This design was run with a modified .lib file in place of the original IHP SG13G2 PDK's. Gate delays, capacitances and power were changed (see the excerpt below), so these are not the results of the original IHP SG13G2. The PDK's .lef, .gds and wire RC files are unchanged.

<file path="config.mk">
export PLATFORM = ihp-sg13g2
export DESIGN_NAME = acc_temp_bank
export DESIGN_NICKNAME = d
export VERILOG_FILES = /design/src/rtl/acc_temp_pkg.sv /design/src/rtl/acc_lifo.sv /design/src/rtl/acc_temp_bank.sv
export SDC_FILE = /design/constraint.sdc
export NUM_CORES = 1
export LEC_CHECK = 0
export BUFFER_PORTS_ARGS = -buffer_cell sg13g2_buf_1
export CAP_MARGIN = 20
export CORE_MARGIN = 30
export CORE_UTILIZATION = 45
export DETAILED_ROUTE_END_ITERATION = 10
export LIB_FILES = /design/modified/sg13g2_stdcell_typ_1p20V_25C.lib
export PLACE_DENSITY = 0.72
export SYNTH_ARGS = -nofsm -noshare
export SYNTH_HDL_FRONTEND = slang
export SYNTH_SLANG_ARGS = --single-unit
</file>
<file path="constraint.sdc">
create_clock -name clk -period 2.4 [get_ports clk]
set_input_delay 0.12 -clock clk [delete_from_list [all_inputs] [get_ports clk]]
set_output_delay 0.12 -clock clk [all_outputs]
set_load 0.03 [all_outputs]
</file>
<file path="src/rtl/acc_temp_pkg.sv">
// Shared opcodes and width helper for the accumulator/temp register bank.
package acc_temp_pkg;

    localparam logic [2:0] OP_NOP  = 3'd0;
    localparam logic [2:0] OP_LDA  = 3'd1;
    localparam logic [2:0] OP_STT  = 3'd2;
    localparam logic [2:0] OP_LDT  = 3'd3;
    localparam logic [2:0] OP_XCH  = 3'd4;
    localparam logic [2:0] OP_PUSH = 3'd5;
    localparam logic [2:0] OP_POP  = 3'd6;
    localparam logic [2:0] OP_CLR  = 3'd7;

    // Index width for an n-entry array, never narrower than one bit.
    function automatic int idx_bits(input int n);
        return (n > 1) ? $clog2(n) : 1;
    endfunction

endpackage

</file>
<file path="src/rtl/acc_lifo.sv">
// Save LIFO for ACC: push/pop take effect on the next edge, top entry readable combinationally.
// No backpressure: push when full / pop when empty are dropped and reported as ovf/unf pulses.
module acc_lifo
    import acc_temp_pkg::*;
#(
    parameter int WIDTH = 4,
    parameter int DEPTH = 3
) (
    input  logic                         clk,
    input  logic                         rst,
    input  logic                         push,
    input  logic                         pop,
    input  logic [WIDTH-1:0]             din,
    output logic [WIDTH-1:0]             dout,
    output logic [$clog2(DEPTH+1)-1:0]   count,
    output logic                         full,
    output logic                         empty,
    output logic                         ovf,
    output logic                         unf
);

    localparam int CNTW = $clog2(DEPTH + 1);
    localparam int AW   = idx_bits(DEPTH);

    logic [WIDTH-1:0] mem [DEPTH];
    logic [CNTW-1:0]  top;
    logic             pushOk;
    logic             popOk;

    assign full   = (count == CNTW'(DEPTH));
    assign empty  = (count == '0);
    assign pushOk = push & ~full;
    assign popOk  = pop & ~empty;
    assign ovf    = push & full;
    assign unf    = pop & empty;

    // Clamp the top index when empty so the read never leaves the array.
    assign top  = empty ? '0 : (count - CNTW'(1));
    assign dout = mem[top[AW-1:0]];

    always_ff @(posedge clk or posedge rst) begin
        if (rst) begin
            count <= '0;
        end else if (pushOk) begin
            count <= count + CNTW'(1);
        end else if (popOk) begin
            count <= count - CNTW'(1);
        end
    end

    always_ff @(posedge clk) begin
        if (pushOk) begin
            mem[count[AW-1:0]] <= din;
        end
    end

endmodule

</file>
<file path="src/rtl/acc_temp_bank.sv">
// ACC + carry, indexed temp file and ACC save LIFO; one op per cycle, results visible next cycle.
// No backpressure: every valid op executes; illegal push/pop only raise sticky error flags.
module acc_temp_bank
    import acc_temp_pkg::*;
#(
    parameter int WIDTH       = 4,
    parameter int NTEMP       = 2,
    parameter int STACK_DEPTH = 3
) (
    input  logic                               clk,
    input  logic                               rst,
    input  logic                               opValid,
    input  logic [2:0]                         op,
    input  logic [idx_bits(NTEMP)-1:0]         tempIdx,
    input  logic [WIDTH-1:0]                   aluResult,
    input  logic                               aluCarry,
    input  logic                               errClr,
    output logic [WIDTH-1:0]                   accOut,
    output logic                               carryOut,
    output logic [WIDTH-1:0]                   tempOut,
    output logic [$clog2(STACK_DEPTH+1)-1:0]   stackCount,
    output logic                               stackFull,
    output logic                               stackEmpty,
    output logic                               errOvf,
    output logic                               errUnf
);

    localparam int IDXW = idx_bits(NTEMP);

    logic [WIDTH-1:0] acc;
    logic             carry;
    logic [WIDTH-1:0] temp [NTEMP];
    logic [WIDTH-1:0] accNxt;
    logic             carryNxt;
    logic             tempWe;
    logic             idxOk;
    logic [WIDTH-1:0] tempRd;
    logic             push;
    logic             pop;
    logic [WIDTH-1:0] popDat;
    logic             lifoOvf;
    logic             lifoUnf;

    // Only matters for non-power-of-two NTEMP, where some indices have no entry.
    assign idxOk  = ({1'b0, tempIdx} < (IDXW + 1)'(NTEMP));
    assign tempRd = idxOk ? temp[tempIdx] : '0;

    always_comb begin
        accNxt   = acc;
        carryNxt = carry;
        tempWe   = 1'b0;
        push     = 1'b0;
        pop      = 1'b0;
        if (opValid) begin
            case (op)
                OP_LDA: begin
                    accNxt   = aluResult;
                    carryNxt = aluCarry;
                end
                OP_STT: tempWe = idxOk;
                OP_LDT: if (idxOk) accNxt = tempRd;
                OP_XCH: begin
                    if (idxOk) begin
                        accNxt = tempRd;
                        tempWe = 1'b1;
                    end
                end
                OP_PUSH: push = 1'b1;
                OP_POP: begin
                    pop = 1'b1;
                    if (!stackEmpty) accNxt = popDat;
                end
                OP_CLR: begin
                    accNxt   = '0;
                    carryNxt = 1'b0;
                end
                default: ;
            endcase
        end
    end

    // Temp write data is always the pre-edge ACC, which makes XCH a true swap.
    always_ff @(posedge clk or posedge rst) begin
        if (rst) begin
            acc    <= '0;
            carry  <= 1'b0;
            errOvf <= 1'b0;
            errUnf <= 1'b0;
            for (int i = 0; i < NTEMP; i++) temp[i] <= '0;
        end else begin
            acc    <= accNxt;
            carry  <= carryNxt;
            errOvf <= lifoOvf | (errOvf & ~errClr);
            errUnf <= lifoUnf | (errUnf & ~errClr);
            if (tempWe) temp[tempIdx] <= acc;
        end
    end

    acc_lifo #(
        .WIDTH (WIDTH),
        .DEPTH (STACK_DEPTH)
    ) u_lifo (
        .clk   (clk),
        .rst   (rst),
        .push  (push),
        .pop   (pop),
        .din   (acc),
        .dout  (popDat),
        .count (stackCount),
        .full  (stackFull),
        .empty (stackEmpty),
        .ovf   (lifoOvf),
        .unf   (lifoUnf)
    );

    assign accOut   = acc;
    assign carryOut = carry;
    assign tempOut  = tempRd;

endmodule

</file>
<file path="ihp-sg13g2_excerpts/config.mk">
# From ihp-sg13g2/config.mk (excerpt)
# The design's config.mk overrides what is set with ?=.
export DONT_USE_CELLS += \
sg13g2_lgcp_1 \
sg13g2_sighold \
sg13g2_slgcp_1 \
sg13g2_dfrbp_2
export IO_PLACER_V ?= Metal2
export IO_PLACER_H ?= Metal3
export MIN_ROUTING_LAYER    ?= Metal2
export MAX_ROUTING_LAYER    ?= Metal5
</file>
<file path="ihp-sg13g2_excerpts/tech.lef">
# From ihp-sg13g2/lef/sg13g2_tech.lef (excerpt)
LAYER Metal1
  TYPE ROUTING ;
  DIRECTION HORIZONTAL ;
  PITCH 0.42 ;
  WIDTH 0.16 ;
END Metal1
LAYER Metal2
  TYPE ROUTING ;
  DIRECTION VERTICAL ;
  PITCH 0.48 ;
  WIDTH 0.20 ;
END Metal2
LAYER Metal3
  TYPE ROUTING ;
  DIRECTION HORIZONTAL ;
  PITCH 0.42 ;
  WIDTH 0.20 ;
END Metal3
LAYER Metal4
  TYPE ROUTING ;
  DIRECTION VERTICAL ;
  PITCH 0.48 ;
  WIDTH 0.20 ;
END Metal4
LAYER Metal5
  TYPE ROUTING ;
  DIRECTION HORIZONTAL ;
  PITCH 0.42 ;
  WIDTH 0.20 ;
END Metal5
# From ihp-sg13g2/lef/sg13g2_stdcell.lef (excerpt)
SITE CoreSite
  CLASS CORE ;
  SIZE 0.48 BY 3.78 ;
END CoreSite
</file>
<file path="ihp-sg13g2_excerpts/setRC.tcl">
# From ihp-sg13g2/setRC.tcl (excerpt)
# kohm/um and pF/um, for estimates until the routed wires are extracted.
set_layer_rc -layer Metal2 -resistance 2.53519E-03 -capacitance 1.69121E-04
set_layer_rc -layer Metal3 -resistance 1.54329E-03 -capacitance 1.82832E-04
set_layer_rc -layer Metal4 -resistance 6.31424E-04 -capacitance 1.66454E-04
set_layer_rc -layer Metal5 -resistance 6.84051E-04 -capacitance 8.57431E-05
set_wire_rc -signal -resistance 2.07259E-03 -capacitance 1.73072E-04
set_wire_rc -clock -resistance 2.48603E-03 -capacitance 1.44812E-04
</file>
<file path="ihp-sg13g2_excerpts/modified/cells.lib">
/* modified .lib: these are not the original PDK's values */
/* Excerpt of the modified library that the flow read. It holds, for a selection of cell families,
   the type with the most instances after synthesis of run 1. Some cells of the worst setup path
   after layout of run 1 are included. Delay tables are given for some arcs of that path, cut to the
   rows and columns near its slews and loads. The other tables are samples, cut to their first index
   points. Other cells, attributes and tables are omitted. */
/* /design/modified/sg13g2_stdcell_typ_1p20V_25C.lib (modified) */
library (sg13g2_stdcell_typ_1p20V_25C) {
  delay_model : table_lookup;
  capacitive_load_unit (1,pf);
  leakage_power_unit : "1pW";
  time_unit : "1ns";
  voltage_unit : "1V";
  nom_voltage : 1.2;
  power_lut_template (POWER_7x7ds1) {
    variable_1 : input_transition_time;
    variable_2 : total_output_net_capacitance;
  }
  lu_table_template (TIMING_DELAY_7x7ds1) {
    variable_1 : input_net_transition;
    variable_2 : total_output_net_capacitance;
  }
  power_lut_template (passive_POWER_7x1ds1) {
    variable_1 : input_transition_time;
  }
  cell (sg13g2_a21oi_1) {
    area : 9.072;
    cell_leakage_power : 69.831;
    pin (Y) {
      direction : "output";
      function : "!((A1*A2)+B1)";
      timing () {
        related_pin : "A1";
        timing_sense : negative_unate;
        timing_type : combinational;
        cell_fall (TIMING_DELAY_7x7ds1) {
          index_1 ("0.0186, 0.0966, 0.174");
          index_2 ("0.001, 0.0234");
          values ( \
            "0.0552821, 0.187988", \
            "0.0960856, 0.246802", \
            "0.121613, 0.29853" \
          );
        }
      }
      timing () {
        related_pin : "A2";
        timing_sense : negative_unate;
        timing_type : combinational;
        cell_rise (TIMING_DELAY_7x7ds1) {
          index_1 ("0.0186, 0.0966");
          index_2 ("0.001, 0.0234, 0.039");
          values ( \
            "0.0769237, 0.261031, 0.387517", \
            "0.116374, 0.307492, 0.434175" \
          );
        }
      }
      internal_power () {
        related_pin : "B1";
        rise_power (POWER_7x7ds1) {
          index_1 ("0.0186, 0.0966, 0.174");
          index_2 ("0.001, 0.0234");
          values ( \
            "0.00361584, 0.00433728", \
            "0.00352, 0.00393602", \
            "0.00376829, 0.00381259" \
          );
        }
      }
    }
    pin (A1) {
      direction : "input";
      capacitance : 0.00235086;
      rise_capacitance : 0.00232902;
      fall_capacitance : 0.0023727;
    }
    pin (A2) {
      direction : "input";
      capacitance : 0.0023786;
      rise_capacitance : 0.00241474;
      fall_capacitance : 0.00234246;
    }
    pin (B1) {
      direction : "input";
      capacitance : 0.00224507;
      rise_capacitance : 0.00230006;
      fall_capacitance : 0.00219008;
    }
  }
  cell (sg13g2_and3_1) {
    area : 12.7008;
    cell_leakage_power : 159.862;
    pin (X) {
      direction : "output";
      function : "(A*B*C)";
      timing () {
        related_pin : "A";
        timing_sense : positive_unate;
        timing_type : combinational;
        cell_rise (TIMING_DELAY_7x7ds1) {
          index_1 ("0.0186, 0.0966, 0.174");
          index_2 ("0.001, 0.0234, 0.039");
          values ( \
            "0.0827084, 0.152267, 0.192713", \
            "0.111964, 0.181993, 0.222703", \
            "0.133261, 0.204702, 0.245433" \
          );
        }
      }
    }
    pin (A) {
      direction : "input";
      capacitance : 0.00276393;
      rise_capacitance : 0.00275617;
      fall_capacitance : 0.00277168;
    }
    pin (B) {
      direction : "input";
      capacitance : 0.00274071;
      rise_capacitance : 0.00278662;
      fall_capacitance : 0.0026948;
    }
    pin (C) {
      direction : "input";
      capacitance : 0.0027495;
      rise_capacitance : 0.0028085;
      fall_capacitance : 0.0026905;
    }
  }
  cell (sg13g2_buf_1) {
    area : 7.2576;
    pin (X) {
      direction : "output";
      function : "A";
      timing () {
        related_pin : "A";
        timing_sense : positive_unate;
        timing_type : combinational;
        cell_rise (TIMING_DELAY_7x7ds1) {
          index_1 ("0.0966, 0.174, 0.3294");
          index_2 ("0.0234, 0.039, 0.0648");
          values ( \
            "0.205935, 0.266167, 0.365272", \
            "0.235675, 0.295793, 0.395065", \
            "0.279732, 0.339737, 0.43856" \
          );
        }
      }
    }
    pin (A) {
      direction : "input";
      capacitance : 0.00201442;
      rise_capacitance : 0.00204053;
      fall_capacitance : 0.0019883;
    }
  }
  cell (sg13g2_buf_8) {
    area : 23.5872;
    cell_leakage_power : 574.933;
    pin (X) {
      direction : "output";
      function : "A";
    }
    pin (A) {
      direction : "input";
      capacitance : 0.00762354;
      rise_capacitance : 0.00775088;
      fall_capacitance : 0.00749622;
    }
  }
  cell (sg13g2_dfrbpq_1) {
    area : 48.9888;
    cell_leakage_power : 576.883;
    pin (Q) {
      direction : "output";
      function : "IQ";
      timing () {
        related_pin : "CLK";
        timing_sense : non_unate;
        timing_type : rising_edge;
        cell_rise (TIMING_DELAY_7x7ds1) {
          index_1 ("0.0186, 0.0966");
          index_2 ("0.001, 0.0234, 0.039");
          values ( \
            "0.135991, 0.192754, 0.230439", \
            "0.168678, 0.225941, 0.263727" \
          );
        }
      }
    }
    pin (CLK) {
      direction : "input";
      capacitance : 0.00235423;
      rise_capacitance : 0.00252395;
      fall_capacitance : 0.00215622;
      internal_power () {
        rise_power (passive_POWER_7x1ds1) {
          index_1 ("0.0186, 0.0966");
          values ( \
            "0.0160179, 0.0154577" \
          );
        }
      }
    }
    pin (D) {
      direction : "input";
      capacitance : 0.00120668;
      rise_capacitance : 0.0011981;
      fall_capacitance : 0.00121526;
    }
    pin (RESET_B) {
      direction : "input";
      capacitance : 0.00432366;
      rise_capacitance : 0.0043321;
      fall_capacitance : 0.00431662;
    }
    ff (IQ,IQN) {
      clear : "RESET_B'";
      clocked_on : "CLK";
      next_state : "D";
    }
  }
  cell (sg13g2_inv_1) {
    area : 5.4432;
    cell_leakage_power : 74.3438;
    pin (Y) {
      direction : "output";
      function : "!(A)";
      timing () {
        related_pin : "A";
        timing_sense : negative_unate;
        timing_type : combinational;
        cell_fall (TIMING_DELAY_7x7ds1) {
          index_1 ("0.0186, 0.0966, 0.174");
          index_2 ("0.001, 0.0234");
          values ( \
            "0.0286327, 0.103893", \
            "0.0571452, 0.169704", \
            "0.0725858, 0.218729" \
          );
        }
      }
    }
    pin (A) {
      direction : "input";
      capacitance : 0.00243733;
      rise_capacitance : 0.00248132;
      fall_capacitance : 0.00239335;
    }
  }
  cell (sg13g2_mux2_1) {
    area : 18.144;
    cell_leakage_power : 169.974;
    pin (X) {
      direction : "output";
      function : "(!S*A0)+(S*A1)";
      timing () {
        related_pin : "A0";
        timing_sense : positive_unate;
        timing_type : combinational;
        cell_rise (TIMING_DELAY_7x7ds1) {
          index_1 ("0.0186, 0.0966, 0.174");
          index_2 ("0.001, 0.0234");
          values ( \
            "0.1112, 0.2106", \
            "0.161187, 0.261055", \
            "0.195202, 0.296327" \
          );
        }
      }
      internal_power () {
        related_pin : "S";
        rise_power (POWER_7x7ds1) {
          index_1 ("0.0186, 0.0966");
          index_2 ("0.001, 0.0234, 0.039");
          values ( \
            "0.0149767, 0.0156047, 0.01565", \
            "0.014826, 0.0154221, 0.0155185" \
          );
        }
      }
    }
    pin (A0) {
      direction : "input";
      capacitance : 0.00264152;
      rise_capacitance : 0.00268186;
      fall_capacitance : 0.00260118;
    }
    pin (A1) {
      direction : "input";
      capacitance : 0.00274038;
      rise_capacitance : 0.00278056;
      fall_capacitance : 0.0027002;
    }
    pin (S) {
      direction : "input";
      capacitance : 0.00479779;
      rise_capacitance : 0.00484176;
      fall_capacitance : 0.00475383;
    }
  }
  cell (sg13g2_nand2_1) {
    area : 7.2576;
    cell_leakage_power : 52.8096;
    pin (Y) {
      direction : "output";
      function : "!(A*B)";
      timing () {
        related_pin : "A";
        timing_sense : negative_unate;
        timing_type : combinational;
        cell_rise (TIMING_DELAY_7x7ds1) {
          index_1 ("0.0186, 0.0966, 0.174");
          index_2 ("0.001, 0.0234, 0.039");
          values ( \
            "0.0220365, 0.0842545, 0.126193", \
            "0.0423944, 0.125628, 0.169062", \
            "0.0525539, 0.158409, 0.207031" \
          );
        }
      }
    }
    pin (A) {
      direction : "input";
      capacitance : 0.0024819;
      rise_capacitance : 0.00251777;
      fall_capacitance : 0.00244603;
    }
    pin (B) {
      direction : "input";
      capacitance : 0.00256118;
      rise_capacitance : 0.00266259;
      fall_capacitance : 0.00245977;
    }
  }
  cell (sg13g2_nor3_1) {
    area : 9.072;
    cell_leakage_power : 60.8538;
    pin (Y) {
      direction : "output";
      function : "!(A+B+C)";
      timing () {
        related_pin : "A";
        timing_sense : negative_unate;
        timing_type : combinational;
        cell_rise (TIMING_DELAY_7x7ds1) {
          index_1 ("0.0186, 0.0966");
          index_2 ("0.001, 0.0234, 0.039");
          values ( \
            "0.0951906, 0.341746, 0.511056", \
            "0.126902, 0.3757, 0.54554" \
          );
        }
      }
    }
    pin (A) {
      direction : "input";
      capacitance : 0.00243889;
      rise_capacitance : 0.00240581;
      fall_capacitance : 0.00247197;
    }
    pin (B) {
      direction : "input";
      capacitance : 0.00244803;
      rise_capacitance : 0.00244025;
      fall_capacitance : 0.00245582;
    }
    pin (C) {
      direction : "input";
      capacitance : 0.002348;
      rise_capacitance : 0.00241071;
      fall_capacitance : 0.00228529;
    }
  }
  cell (sg13g2_o21ai_1) {
    area : 9.072;
    cell_leakage_power : 107.644;
    pin (Y) {
      direction : "output";
      function : "!((A1+A2)*B1)";
      timing () {
        related_pin : "A1";
        timing_sense : negative_unate;
        timing_type : combinational;
        cell_rise (TIMING_DELAY_7x7ds1) {
          index_1 ("0.0186, 0.0966");
          index_2 ("0.001, 0.0234, 0.039");
          values ( \
            "0.0922413, 0.308605, 0.456758", \
            "0.131581, 0.353324, 0.501867" \
          );
        }
      }
    }
    pin (A1) {
      direction : "input";
      capacitance : 0.00380985;
      rise_capacitance : 0.00391452;
      fall_capacitance : 0.00370518;
    }
    pin (A2) {
      direction : "input";
      capacitance : 0.00377488;
      rise_capacitance : 0.00398612;
      fall_capacitance : 0.00356364;
    }
    pin (B1) {
      direction : "input";
      capacitance : 0.00362688;
      rise_capacitance : 0.00372857;
      fall_capacitance : 0.00352519;
    }
  }
  cell (sg13g2_or2_1) {
    area : 9.072;
    cell_leakage_power : 95.3628;
    pin (X) {
      direction : "output";
      function : "(A+B)";
      timing () {
        related_pin : "A";
        timing_sense : positive_unate;
        timing_type : combinational;
        cell_rise (TIMING_DELAY_7x7ds1) {
          index_1 ("0.174, 0.3294");
          index_2 ("0.001, 0.0234");
          values ( \
            "0.103397, 0.16268", \
            "0.133925, 0.194877" \
          );
        }
      }
    }
    pin (A) {
      direction : "input";
      capacitance : 0.00251812;
      rise_capacitance : 0.00250849;
      fall_capacitance : 0.00252775;
    }
    pin (B) {
      direction : "input";
      capacitance : 0.00234306;
      rise_capacitance : 0.00239594;
      fall_capacitance : 0.00229018;
    }
  }
  cell (sg13g2_tiehi) {
    area : 7.2576;
    cell_leakage_power : 31.9364;
    pin (L_HI) {
      direction : "output";
      function : "1";
    }
  }
}
</file>
# results with the modified .lib
=== After elaboration in Yosys (flattened, before gate mapping) ===
Memories as Yosys holds them, arrays and structs flattened.
Index checks and enable logic that the tools add are counted.

* Add/subtract/negate cells: 2
* Magnitude comparators: 2
* Equal/unequal tests: 9
* Multiplexer cells: 20
* Bitwise gates (word level): 12
* Reductions and logical operators: 9

{| class="wikitable"
|+ Operator list
! cell !! count
|-
| $mux 4 || 5
|-
| $pmux 4 s4 || 1
|-
| $eq 3x3->1 const B || 4
|-
| $bwmux 8 || 1
|-
| $mux 1 || 8
|-
| $and 1x1->1 || 6
|-
| $eq 3x2->1 const B || 2
|-
| $mux 2 || 3
|-
| $demux 4 s1 || 1
|-
| $reduce_bool 2->1 || 2
|-
| $reduce_bool 4->1 || 1
|-
| $reduce_or 2->1 || 2
|-
| $eq 3x1->1 const B || 1
|-
| $not 1->1 || 3
|-
| $reduce_and 3->1 || 1
|-
| $add 2x1->2 const B || 1
|-
| $eq 2x2->1 const B || 1
|-
| $ge 2x2->1 const B || 1
|-
| $logic_not 2->1 || 1
|-
| $lt 2x1->1 const B || 1
|-
| $ne 2x2->1 const B || 1
|-
| $not 1->2 || 1
|-
| $or 1x1->1 || 2
|-
| $pmux 1 s2 || 1
|-
| 3 further kinds || 3
|}

* Flip-flop bits (word level): 17
* RAM bits: 12
* Bits of input ports: 13
* Output and inout bits: 15
* Word-level logic and storage cells: 62
* Memories: 1

{| class="wikitable"
|+ Memories
! name !! depth !! width !! rd ports !! clocked after memory_dff !! write ports !! RTL line !! RTL
|-
| u_lifo.mem || 3 || 4 || 1 || 0 || 1 || acc_lifo.sv:25 || <nowiki>logic [WIDTH-1:0] mem [DEPTH];</nowiki>
|}

=== Longest topological paths before layout ===
Gate-level depths: netlist of run 1.

* Depth after elaboration: 6
* Gate-level depth with buffers: 6
* Mapped depth without buffers: 5

=== Modules after synthesis ===
Synthesis of run 1 repeated with hierarchy kept, for this count alone.

* Cells, all modules: 141
* Area, all modules: 2714.3 sq um

{| class="wikitable"
|+ Modules (own cells, without submodules)
! module !! times used !! cells an instance !! area an instance (sq um) !! sequential area each (sq um)
|-
| acc_temp_bank || 1 || 80 || 1469.7 || 734.8
|-
| acc_lifo || 1 || 61 || 1244.6 || 685.8
|}

=== Worst setup path before layout of run 1 ===
OpenSTA, ideal clock, no wires.

* Path type: register to register
* Start: register u_lifo.count[1]
* End: register acc[0], in the netlist accOut[0]
* Library setup time: 0.114 ns
* Arrival: 1.101 ns
* Required time: 2.286 ns
* Path slack: 1.186 ns
* Stages on the path, launching flop included: 7
* Path buffers: 1
* Clock period less this slack: 1.214 ns
* Cell sequence: dfrbpq_1 -> buf_2 -> or2_1 -> inv_1 -> a21oi_1 -> or2_1 -> a21oi_1

* Longest elaborated chain between the ends: 5
* Elaborated cells on any way between the ends: 8
* Those cells by class: add/sub (1); eq/ne (1); mux (3); reduce/logical (2); memory (1)

{| class="wikitable"
|+ Ends and longest elaborated chain
! item !! RTL line !! RTL
|-
| start: declaration || acc_lifo.sv:15 || <nowiki>output logic [$clog2(DEPTH+1)-1:0] count,</nowiki>
|-
| start signal: assignment || acc_lifo.sv:45 || <nowiki>count <= count + CNTW'(1);</nowiki>
|-
| start signal: assignment || acc_lifo.sv:47 || <nowiki>count <= count - CNTW'(1);</nowiki>
|-
| $logic_not 2->1 * || acc_lifo.sv:31 || <nowiki>assign empty = (count == '0);</nowiki>
|-
| via stackEmpty || acc_temp_bank.sv:23 || <nowiki>output logic stackEmpty,</nowiki>
|-
| $mux 2 || acc_lifo.sv:38 || <nowiki>assign top = empty ? '0 : (count - CNTW'(1));</nowiki>
|-
| $mem_v2 3x4 || - ||
|-
| $mux 4 || acc_temp_bank.sv:71 || <nowiki>if (!stackEmpty) accNxt = popDat;</nowiki>
|-
| $pmux 4 s4 || acc_temp_bank.sv:55 || <nowiki>case (op)</nowiki>
|-
| end signal: assignment || acc_temp_bank.sv:91 || <nowiki>acc <= accNxt;</nowiki>
|-
| end: declaration || acc_temp_bank.sv:30 || <nowiki>logic [WIDTH-1:0] acc;</nowiki>
|}

Mark *: on every way through the listed nets, which the timed path passes. The rest lies on a longest branch. The select of a mux whose other input is x is not followed.
A chain may end at the register's enable or synchronous reset.

=== Worst setup path after layout of run 1 ===
* Start: register u_lifo.count[0]
* End: register acc[2], in the netlist accOut[2]

* Longest elaborated chain between the ends: 5
* Elaborated cells on any way between the ends: 8
* Those cells by class: add/sub (1); eq/ne (1); mux (3); reduce/logical (2); memory (1)

{| class="wikitable"
|+ Ends and longest elaborated chain
! item !! RTL line
|-
| $sub 2x1->2 / $logic_not 2->1 (equally long branches) || acc_lifo.sv:38, acc_lifo.sv:31
|-
| $mux 2 || acc_lifo.sv:38
|-
| $mem_v2 3x4 || -
|-
| $mux 4 || acc_temp_bank.sv:71
|-
| $pmux 4 s4 || acc_temp_bank.sv:55
|}

Parallel ways exist; a longest one is shown, timed or not. The select of a mux whose other input is x is not followed.

=== Cells and area after synthesis of run 1, for the excerpt's cell types ===
{| class="wikitable"
|+ Instances and area
! library cell !! count !! total area (sq um)
|-
| dfrbpq_1 || 29 || 1420.7
|-
| mux2_1 || 24 || 435.5
|-
| a21oi_1 || 12 || 108.9
|-
| inv_1 || 9 || 49.0
|-
| nor3_1 || 6 || 54.4
|-
| nand2_1 || 6 || 43.5
|-
| and3_1 || 5 || 63.5
|-
| o21ai_1 || 4 || 36.3
|-
| or2_1 || 4 || 36.3
|-
| buf_8 || 1 || 23.6
|-
| buf_1 || 1 || 7.3
|-
| tiehi || 1 || 7.3
|-
| other types (17) || 34 || 379.2
|-
| all cells || 136 || 2665.3
|}

=== Cell delays on the worst setup path of the routed design of run 1 ===
Loads are pin plus wire capacitance. Wire resistance can move a delay away from a plain table lookup.

* Path type: register to register
* Clock arrival at the launching flip-flop: 0.3002 ns

{| class="wikitable"
|+ Arcs
! library cell !! arc !! transitions !! input wire delay (ns) !! slew at the input (ns) !! fanout !! output load (pF) !! arc delay (ns)
|-
| dfrbpq_1 || CLK->Q || rise->rise || 0.0000 || 0.0481 || 7 || 0.0294 || 0.2194
|-
| buf_1 || A->X || rise->rise || 0.0006 || 0.1085 || 8 || 0.0299 || 0.2354
|-
| or2_1 || A->X || rise->rise || 0.0003 || 0.1764 || 2 || 0.0120 || 0.1328
|-
| inv_1 || A->Y || rise->fall || 0.0001 || 0.0532 || 2 || 0.0102 || 0.0790
|-
| a21oi_1 || A2->Y || fall->rise || 0.0001 || 0.0618 || 5 || 0.0221 || 0.2754
|-
| or2_1 || A->X || rise->rise || 0.0002 || 0.2873 || 4 || 0.0147 || 0.1627
|-
| a21oi_1 || A1->Y || rise->fall || 0.0001 || 0.0638 || 1 || 0.0032 || 0.0930
|}

* Arrival: 1.4994 ns
* Required time: 2.5917 ns
* Path slack: 1.0923 ns

# results with the modified .lib
==> results.md, run 1 <==
- Layout Nets: 200
- Startpoint Class: flop
- Total GRT Usage: 3.85%
- Slew Viols, Final: 0
- RSZ-0062 raised after global routing: no
- Clk Latency, worst-skew pair: 310 ps
- Yosys reg bits: 29
- Die X: 137 µm
- Critical path's slowest cell: a21oi_1
- Buf/Inv on CP: 2
- Crit path max fanout: 8
- N_taps: 0
- Area Growth Syn to Fin: 15.5%
- First-pass GRT wire length: 8050 µm
- Detailed placement HPWL: 4290 µm
- Total power: 2.03 mW
- CP delay by family, top: compound AO/OA/AOI/OAI gates
- Synth top cells by count: dfrbpq_1 (29), mux2_1 (24), a21oi_1 (12)
- Internal Power: 1.67 mW
- Fmax: 0.765 GHz
- Die area: 0.0188 mm²
- Worst hold path type: in -> async
- Final setup fails: 0
- Share of layout cells above drive strength 1: 7.45%
- Slew @ Worst Pin: 297 ps
- Die height: 137 µm
- CP peak stage delay: 280 ps
- P_leak: 113 nW
- CTS tree: done
- Drt first pass iters: 4
- Combinational family with the most area after synthesis: multiplexers
- PD cells: 658 mW/mm²
- Ys flop type: dfrbpq_1
- Vias in the first global route: 1,166
- Antenna Cells: 0
- Setup CP Type: reg -> reg
- CORE AREA: 0.00577 mm²
- Fillers: 325
- Status: completed
- Slew headroom: 88.2%
- CP Capture Type: flop
- Io pins: 28
- Reg power frac: 65.4%
- Yosys warning count: 1
- WL final: 5300 µm
- Crit path DAT: 1500 ps
- Worst IR drop on VDD: 2640 µV
- DRC Markers: 0
- Routed len/inst: 28.2 µm
- Hold Fails Final Rpt: 0
- Synth area leader: dfrbpq_1
- Clock power frac: 14.8%
- Post-Synthesis Cells: 136
- Hold buffer count at CTS: 0
- CP Cell Sequence: buf_1 > or2_1 > inv_1 > a21oi_1 > or2_1 > a21oi_1
- Pins over their fanout limit: 0
- Post-DRT Antenna Nets: 0
- WP data required: 2590 ps
- Largest net degree at the start of global routing: 9
- Initial antenna violation count: 0
- Cell variety after synth: 29
- Final Skew: 8.20 ps
- Simple-gate share of the synthesized area: 16.7%
- Via Count: 1,142
- Setup TNS Final: 0 ps
- Site Rows: 20
- PortBufs: 27
- Setup Buffers After CTS: 0
- Synth Cell Area: 0.00267 mm²
- Gpl congestion: 0.516
- Root buf cell: buf_4
- Gate power share: 19.8%
- Switching Fraction: 17.7%
- Compound-Gate Fraction of Synth Area: 8.51%
- Post-synthesis xor/xnor area fraction: 0%
- Mux cell area share after synthesis: 17.1%
- Starting DRT DRC Count: 38
- Area contributors post-synth: dfrbpq_1 (53%), mux2_1 (16%), a21oi_1 (4.1%), and3_1 (2.4%), a221oi_1 (2.2%)
- Mean Syn Cell Area: 19.6 µm²
- Clock slew at reported path FFs: 50 ps
- Total of max-cap violations: 0
- Total gr overflow: 0
- Sequential area share after synthesis: 53.3%
- CTS max path bufs: 2
- Clk sinks: 29
- Psw: 0.358 mW
- Post-synth top area share: 53.3%
- CTS-repair resized insts: 0
- Most common cell in the netlist: dfrbpq_1
- Max H-tree Level: 3
- Via density: 6.07
- Minimum clock period: 1310 ps
- TritonCTS buffer count: 9
- Final Cycle Share: 54.5%
- Starting Density: 46.2%
## power groups by stage
stage / combinational (mW) / clock [mW] / sequential (mW)
finish: 0.401 / 0.299 / 1.33
global route: 0.429 / 0.326 / 1.34
CTS: 0.405 / 0.302 / 1.33
detailed placement: 0.403 / 0 / 1.34
global placement: 0.396 / 0 / 1.33
floorplan: 0.283 / 0 / 1.34
## sequential cells by signal, summed over array words and instances (netlist names)
| register | cells |
|---|---|
| accOut | 4 |
| carryOut | 1 |
| errOvf | 1 |
| errUnf | 1 |
| temp | 8 |
| u_lifo.count | 2 |
| u_lifo.mem | 12 |
## logic make-up (layout without fill, tap and decap cells)
logic type / Yosys count / in the layout
multiplexers: 25 / 25
other: 1 / 12
AO/OA/AOI/OAI: 22 / 22
AND/OR/NAND/NOR: 45 / 45
buffers and inverters: 14 / 55
flip-flops: 29 / 29
## per-layer routing
| metal | vias up | share of wire, % | track usage [%] | routed length (µm) |
|---|---|---|---|---|
| Metal5 | - | 0 | 0 | 0 |
| Metal1 | 594 | - | - | - |
| Metal4 | 0 | 1.7 | 0 | 90 |
| Metal2 | 523 | 53 | 9.45 | 2810 |
| Metal3 | 25 | 45 | 6.28 | 2400 |
## final cells by class
type	instances	area (µm²)	share of cell area [%]
flip-flops and latches	29	1420	46.2
multi-input cells	92	1130	36.6
repair buffers	33	240	7.78
clock buffers	9	131	4.25
tie cells	12	87.1	2.83
inverters	10	56.2	1.83
clock inverters	3	16.3	0.531
## final timing paths
kind / startpoint / endpoint / slack, ps / cells past startpoint
max in group asynchronous: rst / temp[5] / 1970 / 3
hold reg to reg: errUnf / errUnf / 300 / 2
setup reg to reg: u_lifo.count[0] / accOut[2] / 1090 / 6
setup / recovery: u_lifo.count[0] / accOut[2] / 1090 / 6
min in group clk: errClr / errUnf / 70 / 3
hold / removal: rst / carryOut / 60 / 2
## per-stage QoR
step / util [%] / setup WS, ps / cell area, µm² / std cells / hold slack [ps]
floorplan: - / 1190 / 2750 / 147 / 214
global placement: 50.8 / 1120 / 2930 / 176 / 264
detailed placement: 50.8 / 1020 / 2930 / 176 / 290
CTS: 53.3 / 1100 / 3080 / 188 / 66.4
global route: 53.3 / 1000 / 3080 / 188 / 60.9
finish: 53.3 / 1090 / 3080 / 188 / 61.4
## cell usage in the layout, fill, tap and decap left out, types with 5 or more instances in the layout
master / synthesis / final
buf_4: 1 / 9
dfrbpq_1: 29 / 29
nand2b_1: 5 / 5
mux2_1: 24 / 24
buf_1: 1 / 33
inv_1: 9 / 12
a21oi_1: 12 / 12
nand2_1: 6 / 6
nor3_1: 6 / 6
and3_1: 5 / 5
tiehi: 1 / 12
(Power assumes the default switching activity.)
==> run 2: changes to the inputs <==
- clock period: 2.4 -> 1.3 ns (I/O delays scaled with it)
# results with the modified .lib
==> results.md, run 2 (same netlist as run 1, synthesis figures left out) <==
- Switching Fraction: 17.2% (-0.50 points)
- Die height: 137 µm (unchanged)
- Slew headroom: 87.0% (-1.1 points)
- DRC Markers: 0 (unchanged)
- CTS-repair resized insts: 0 (unchanged)
- CP dominant cell by count: buf_1
- Clock power frac: 14.5% (-0.3 points)
- Pins over their fanout limit: 0 (unchanged)
- Final Skew: 5.11 ps (-3.09 ps)
- Worst IR drop on VDD: 9900 µV (+270%)
- Io pins: 28 (unchanged)
- Vias in the first global route: 1,217 (+4.4%)
- Die area: 0.0188 mm² (unchanged)
- R2r startpoint: u_lifo.count[0]
- Internal Power: 3.08 mW (+85%)
- WL final: 5210 µm (-1.6%)
- Psw: 0.639 mW (+78%)
- Largest net degree at the start of global routing: 9 (unchanged)
- Clk sinks: 29 (unchanged)
- Routed len/inst: 27.6 µm (-2.1%)
- Die X: 137 µm (unchanged)
- Gpl congestion: 0.518 (+0.47%)
- CORE AREA: 0.00577 mm² (unchanged)
- Fin worst setup slack: 152 ps (-940 ps)
- Worst hold path type: in -> reg
- DR WL Metal4: 175 µm (+94%)
- Layout Nets: 201 (+0.50%)
- Root buf cell: buf_4
- CTS max path bufs: 2 (unchanged)
- CP peak stage delay: 230 ps (-50 ps)
- TritonCTS buffer count: 9 (unchanged)
- Fmax: 0.871 GHz
- Antenna Cells: 0 (unchanged)
- Drt first pass iters: 4 (unchanged)
- Worst R2R Path Depth: 5 (-1)
- Status: completed
- Hold buffer count at CTS: 0 (unchanged)
- Slew Viols, Final: 0 (unchanged)
- Critical path's slowest cell: buf_1
- Max FFs per register: 12 (unchanged)
- Critical Path Start: u_lifo.count[1]
- Crit path depth: 3 (-3)
- Final Cycle Share: 88.3%
- PD cells: 1210 mW/mm² (+83%)
- Startpoint Class: flop
- CP Capture Type: output port
- P_leak: 114 nW (+0.66%)
- Clk Latency, worst-skew pair: 300 ps (about the same)
- Via density: 6.05 (-0.44%)
- Crit path to: stackFull
- Commonest non-fill, non-tap cell in the layout: buf_1
- Initial antenna violation count: 0 (unchanged)
- Most frequent cells in the layout: buf_1 (34), dfrbpq_1 (29), mux2_1 (24)
- WP data required: 1240 ps (-1350 ps)
- Worst R2R Setup Slack: 190 ps (-900 ps)
- Buf/Inv on CP: 2 (unchanged)
- First-pass GRT wire length: 8060 µm (+0.19%)
- Wl on Metal2: 2680 µm (-4.7%)
- Reg-to-reg critical path endpoint: accOut[2]
- Setup Buffers After CTS: 0 (unchanged)
- RSZ-0062 raised after global routing: no
- Area Growth Syn to Fin: 15.7%
- Crit path max fanout: 8 (unchanged)
- Total of max-cap violations: 0 (unchanged)
- Pre-CTS WS: 32.0 ps (-990 ps)
- Max H-tree Level: 3 (unchanged)
- Setup CP Type: reg -> out
- N_taps: 0 (unchanged)
- Clock slew at reported path FFs: 50 ps (about the same)
- Starting Density: 46.2% (unchanged)
- Total GRT Usage: 3.92% (+0.073 points)
- Share of layout cells above drive strength 1: 7.41% (-0.039 points)
- Post-DRT Antenna Nets: 0 (unchanged)
- Gate power share: 19.7% (about the same)
- Via Count: 1,143 (+0.088%)
- WL Metal3: 2360 µm (-1.6%)
- Total gr overflow: 0 (unchanged)
- Starting DRT DRC Count: 44 (+16%)
- Crit path DAT: 1080 ps (-420 ps)
- Minimum clock period: 1150 ps
- Slew @ Worst Pin: 325 ps (+27.9 ps)
- PortBufs: 27 (unchanged)
- CP Cell Sequence: buf_1 > and2_1 > buf_1
- Detailed placement HPWL: 4210 µm (-1.9%)
- Setup TNS Final: 0 ps (unchanged)
- CP delay by family, top: buffers and inverters
- Reg power frac: 65.7% (+0.3 points)
- Final setup fails: 0 (unchanged)
- Site Rows: 20 (unchanged)
- CTS tree: done
- Hold Fails Final Rpt: 0 (unchanged)
[run 2: changes by cell type in the layout (fill, tap and decap cells not counted), sizes merged]
cell  previous run  this run
buf             42        43
[run 2: cell type report]
| class | count | area, µm² |
|---|---|---|
| tie | 12 | 87.1 |
| clock buffer | 9 | 131 |
| inverter | 10 | 56.2 |
| sequential | 29 | 1420 |
| fill | 315 | 2690 |
| clock inverter | 3 | 16.3 |
| multi-input combinational | 92 | 1130 |
| timing repair buffer | 34 | 247 |
[run 2: through the flow]
stage | total power, mW | area, µm² | utilization, % | cells | hold WS (ps)
3_5_place_dp | 3.21 | 2940 | 50.9 | 177 | 278
3_3_place_gp | 3.19 | 2940 | 50.9 | 177 | 274
5_1_grt | 3.85 | 3080 | 53.5 | 189 | 5.81
4_1_cts | 3.75 | 3080 | 53.5 | 189 | 13.3
2_1_floorplan | 2.99 | 2750 | - | 147 | 159
6_report | 3.72 | 3080 | 53.5 | 189 | 15.7
[run 2: how the worst min path moves through the flow]
stage | start | end | slack (ps) | cells past startpoint
2_1_floorplan | op[1] | carryOut | 160 | 1
3_3_place_gp | errUnf | errUnf | 270 | 2
3_5_place_dp | errUnf | errUnf | 280 | 2
4_1_cts | errClr | errUnf | 10 | 3
5_1_grt | errClr | errOvf | 6 | 3
6_report | errClr | errUnf | 20 | 3
[run 2: layer usage]
layer / global-route usage (%) / share of wire [%]
Metal3: 6.15 / 45
Metal5: 0 / 0
Metal4: 0 / 3.4
Metal2: 9.95 / 51
[run 2: tightest hold or removal path: stages]
cell      delay, ps
buf_1            80
nand2b_1         80
o21ai_1          60
[run 2: power groups by stage]
stage / Combinational (mW) / Clock [mW] / Sequential [mW]
2_1_floorplan: 0.523 / 0 / 2.47
3_3_place_gp: 0.733 / 0 / 2.46
3_5_place_dp: 0.740 / 0 / 2.47
4_1_cts: 0.745 / 0.552 / 2.45
5_1_grt: 0.790 / 0.591 / 2.47
6_report: 0.733 / 0.541 / 2.44
==> run 3: changes to the inputs <==
- PLACE_DENSITY: 0.72 -> 0.7
# results with the modified .lib
==> results.md, run 3 (same netlist as run 1, synthesis figures left out) <==
- Status: completed
- Final core utilization: 53.9% (+0.41 points)
- Metal4 Use GR: 0% (unchanged)
- Starting DRT DRC Count: 53 (+20%)
- Site Rows: 20 (unchanged)
- CP Capture Type: flop
- Routed len/inst: 27.7 µm (+0.51%)
- CTS max path bufs: 2 (unchanged)
- Gate power share: 19.8% (about the same)
- Detailed placement HPWL: 4110 µm (-2.4%)
- Crit path DAT: 1260 ps (+180 ps)
- Setup Buffers After CTS: 0 (unchanged)
- CTS-repair resized insts: 0 (unchanged)
- Critical path's slowest cell: a221oi_1
- Max FFs per register: 12 (unchanged)
- Via Count: 1,175 (+2.8%)
- P_leak: 112 nW (-1.9%)
- CTS tree: done
- Final Skew: 9.69 ps (+4.58 ps)
- Vias in the first global route: 1,194 (-1.9%)
- Pins over their fanout limit: 0 (unchanged)
- Setup TNS Final: 0 ps (unchanged)
- CP Cell Sequence: buf_1 > nand2b_1 > nand3_1 > a221oi_1 > a21oi_1
- Metal3 Track Usage GR: 6.32% (+0.17 points)
- Starting Density: 46.2% (unchanged)
- Commonest non-fill, non-tap cell in the layout: buf_1
- First-pass GRT wire length: 8110 µm (+0.53%)
- Final setup fails: 0 (unchanged)
- Clk Latency, worst-skew pair: 310 ps (about the same)
- Worst R2R Setup Slack: 240 ps (+50 ps)
- Setup CP Type: reg -> reg
- CP peak stage delay: 250 ps (+20 ps)
- Clk sinks: 29 (unchanged)
- Most Crowded Layer GR: Metal2
- Total power: 3.74 mW (+0.68%)
- Initial antenna violation count: 0 (unchanged)
- Worst IR drop on VDD: 6940 µV (-30%)
- Total of max-cap violations: 0 (unchanged)
- Worst R2R Path Depth: 5 (unchanged)
- Most frequent cells in the layout: buf_1 (35), dfrbpq_1 (29), mux2_1 (24)
- Die area: 0.0188 mm² (unchanged)
- N_taps: 0 (unchanged)
- DRC Markers: 0 (unchanged)
- PortBufs: 27 (unchanged)
- WL Metal3: 2360 µm (+0.13%)
- Layout Nets: 203 (+1.0%)
- Die height: 137 µm (unchanged)
- Max H-tree Level: 3 (unchanged)
- Global routing Metal2 resource utilization: 10.1% (+0.17 points)
- Minimum clock period: 1060 ps (-85.5 ps)
- Clock slew at reported path FFs: 50 ps (about the same)
- PD cells: 1200 mW/mm² (about the same)
- TritonCTS buffer count: 9 (unchanged)
- Hold path endpoint: carryOut
- Cell area after layout: 0.00311 mm² (+0.76%)
- Io pins: 28 (unchanged)
- Gpl congestion: 0.505 (-2.5%)
- Final Cycle Share: 81.7% (-6.6 points)
- Total GRT Usage: 4.00% (+0.083 points)
- Startpoint Class: flop
- R2r startpoint: u_lifo.count[0]
- Via density: 6.15 (+1.7%)
- Buf/Inv on CP: 1 (-1)
- Worst hold path type: in -> reg
- WL final: 5290 µm (+1.6%)
- Reg-to-reg critical path endpoint: accOut[2]
- Internal Power: 3.09 mW (+0.21%)
- Antenna Cells: 0 (unchanged)
- WP data required: 1490 ps (+250 ps)
- Crit path max fanout: 8 (unchanged)
- Post-DRT Antenna Nets: 0 (unchanged)
- Largest net degree at the start of global routing: 9 (unchanged)
- CP delay by family, top: compound AO/OA/AOI/OAI gates
- Total gr overflow: 0 (unchanged)
- Die X: 137 µm (unchanged)
- Clock power frac: 14.7% (+0.2 points)
- Slew Viols, Final: 0 (unchanged)
- Switching Fraction: 17.6% (+0.38 points)
- Slew @ Worst Pin: 292 ps (-33.3 ps)
- Share of layout cells above drive strength 1: 7.33% (-0.078 points)
- Placed cell area: 0.00294 mm² (+0.25%)
- DR WL Metal4: 115 µm (-34%)
- CORE AREA: 0.00577 mm² (unchanged)
- Area Growth Syn to Fin: 16.6%
- Fmax: 0.941 GHz (+8.0%)
- Hold buffer count at CTS: 1 (+1)
- Drt first pass iters: 4 (unchanged)
- Hold Fails Final Rpt: 0 (unchanged)
- Wl on Metal2: 2820 µm (+5.2%)
- Root buf cell: buf_4
- Fillers: 328 (+4.1%)
- Hold_sp: op[1]
- Reg power frac: 65.5% (-0.2 points)
- RSZ-0062 raised after global routing: no
- Slew headroom: 88.4% (+1.3 points)
- Min-Delay Path Depth: 2 (-1)
- Psw: 0.658 mW (+2.9%)
- Hold_ws: 86.2 ps (+70.5 ps)
run 3: worst max-delay path by stage:
stage / from / end / slack (ps) / cells past startpoint
detailed placement: op[2] / u_lifo.mem[2][2] / 20 / 5
finish: u_lifo.count[0] / accOut[2] / 240 / 5
floorplan: u_lifo.count[1] / accOut[0] / 90 / 6
global placement: op[2] / u_lifo.mem[2][1] / 80 / 5
CTS: u_lifo.count[1] / accOut[0] / 220 / 4
global route: u_lifo.count[1] / accOut[2] / 130 / 4
run 3: routing by layer:
layer	vias up	share of wire, %
Metal5	-	0
Metal4	0	2.2
Metal3	22	45
Metal2	551	53
Metal1	602	-
run 3: power groups by stage:
stage	Combinational [mW]	Sequential (mW)	Clock, mW
floorplan	0.523	2.47	0
global placement	0.737	2.48	0
detailed placement	0.744	2.48	0
CTS	0.751	2.46	0.557
global route	0.798	2.48	0.599
finish	0.742	2.45	0.549
run 3: metrics by stage:
stage | cells | worst slack [ps]
finish | 191 | 238
global route | 191 | 129
CTS | 191 | 220
detailed placement | 178 | 23.1
global placement | 178 | 83.2
floorplan | 147 | 85.7
run 3: layout make-up:
class | count | area, µm² | area share, %
flip-flops and latches | 29 | 1420 | 45.7
multi-input cells | 92 | 1130 | 36.3
repair buffers | 36 | 270 | 8.70
clock buffers | 9 | 131 | 4.20
tie cells | 12 | 87.1 | 2.80
inverters | 10 | 56.2 | 1.81
clock inverters | 3 | 16.3 | 0.525
run 3: worst register-to-register path: cells and delay by family, from the launching register on:
family | cells | stage delay [ps]
AO/OA/AOI/OAI | 2 | 400
flip-flops | 1 | 230
AND/OR/NAND/NOR | 2 | 170
buffers and inverters | 1 | 150
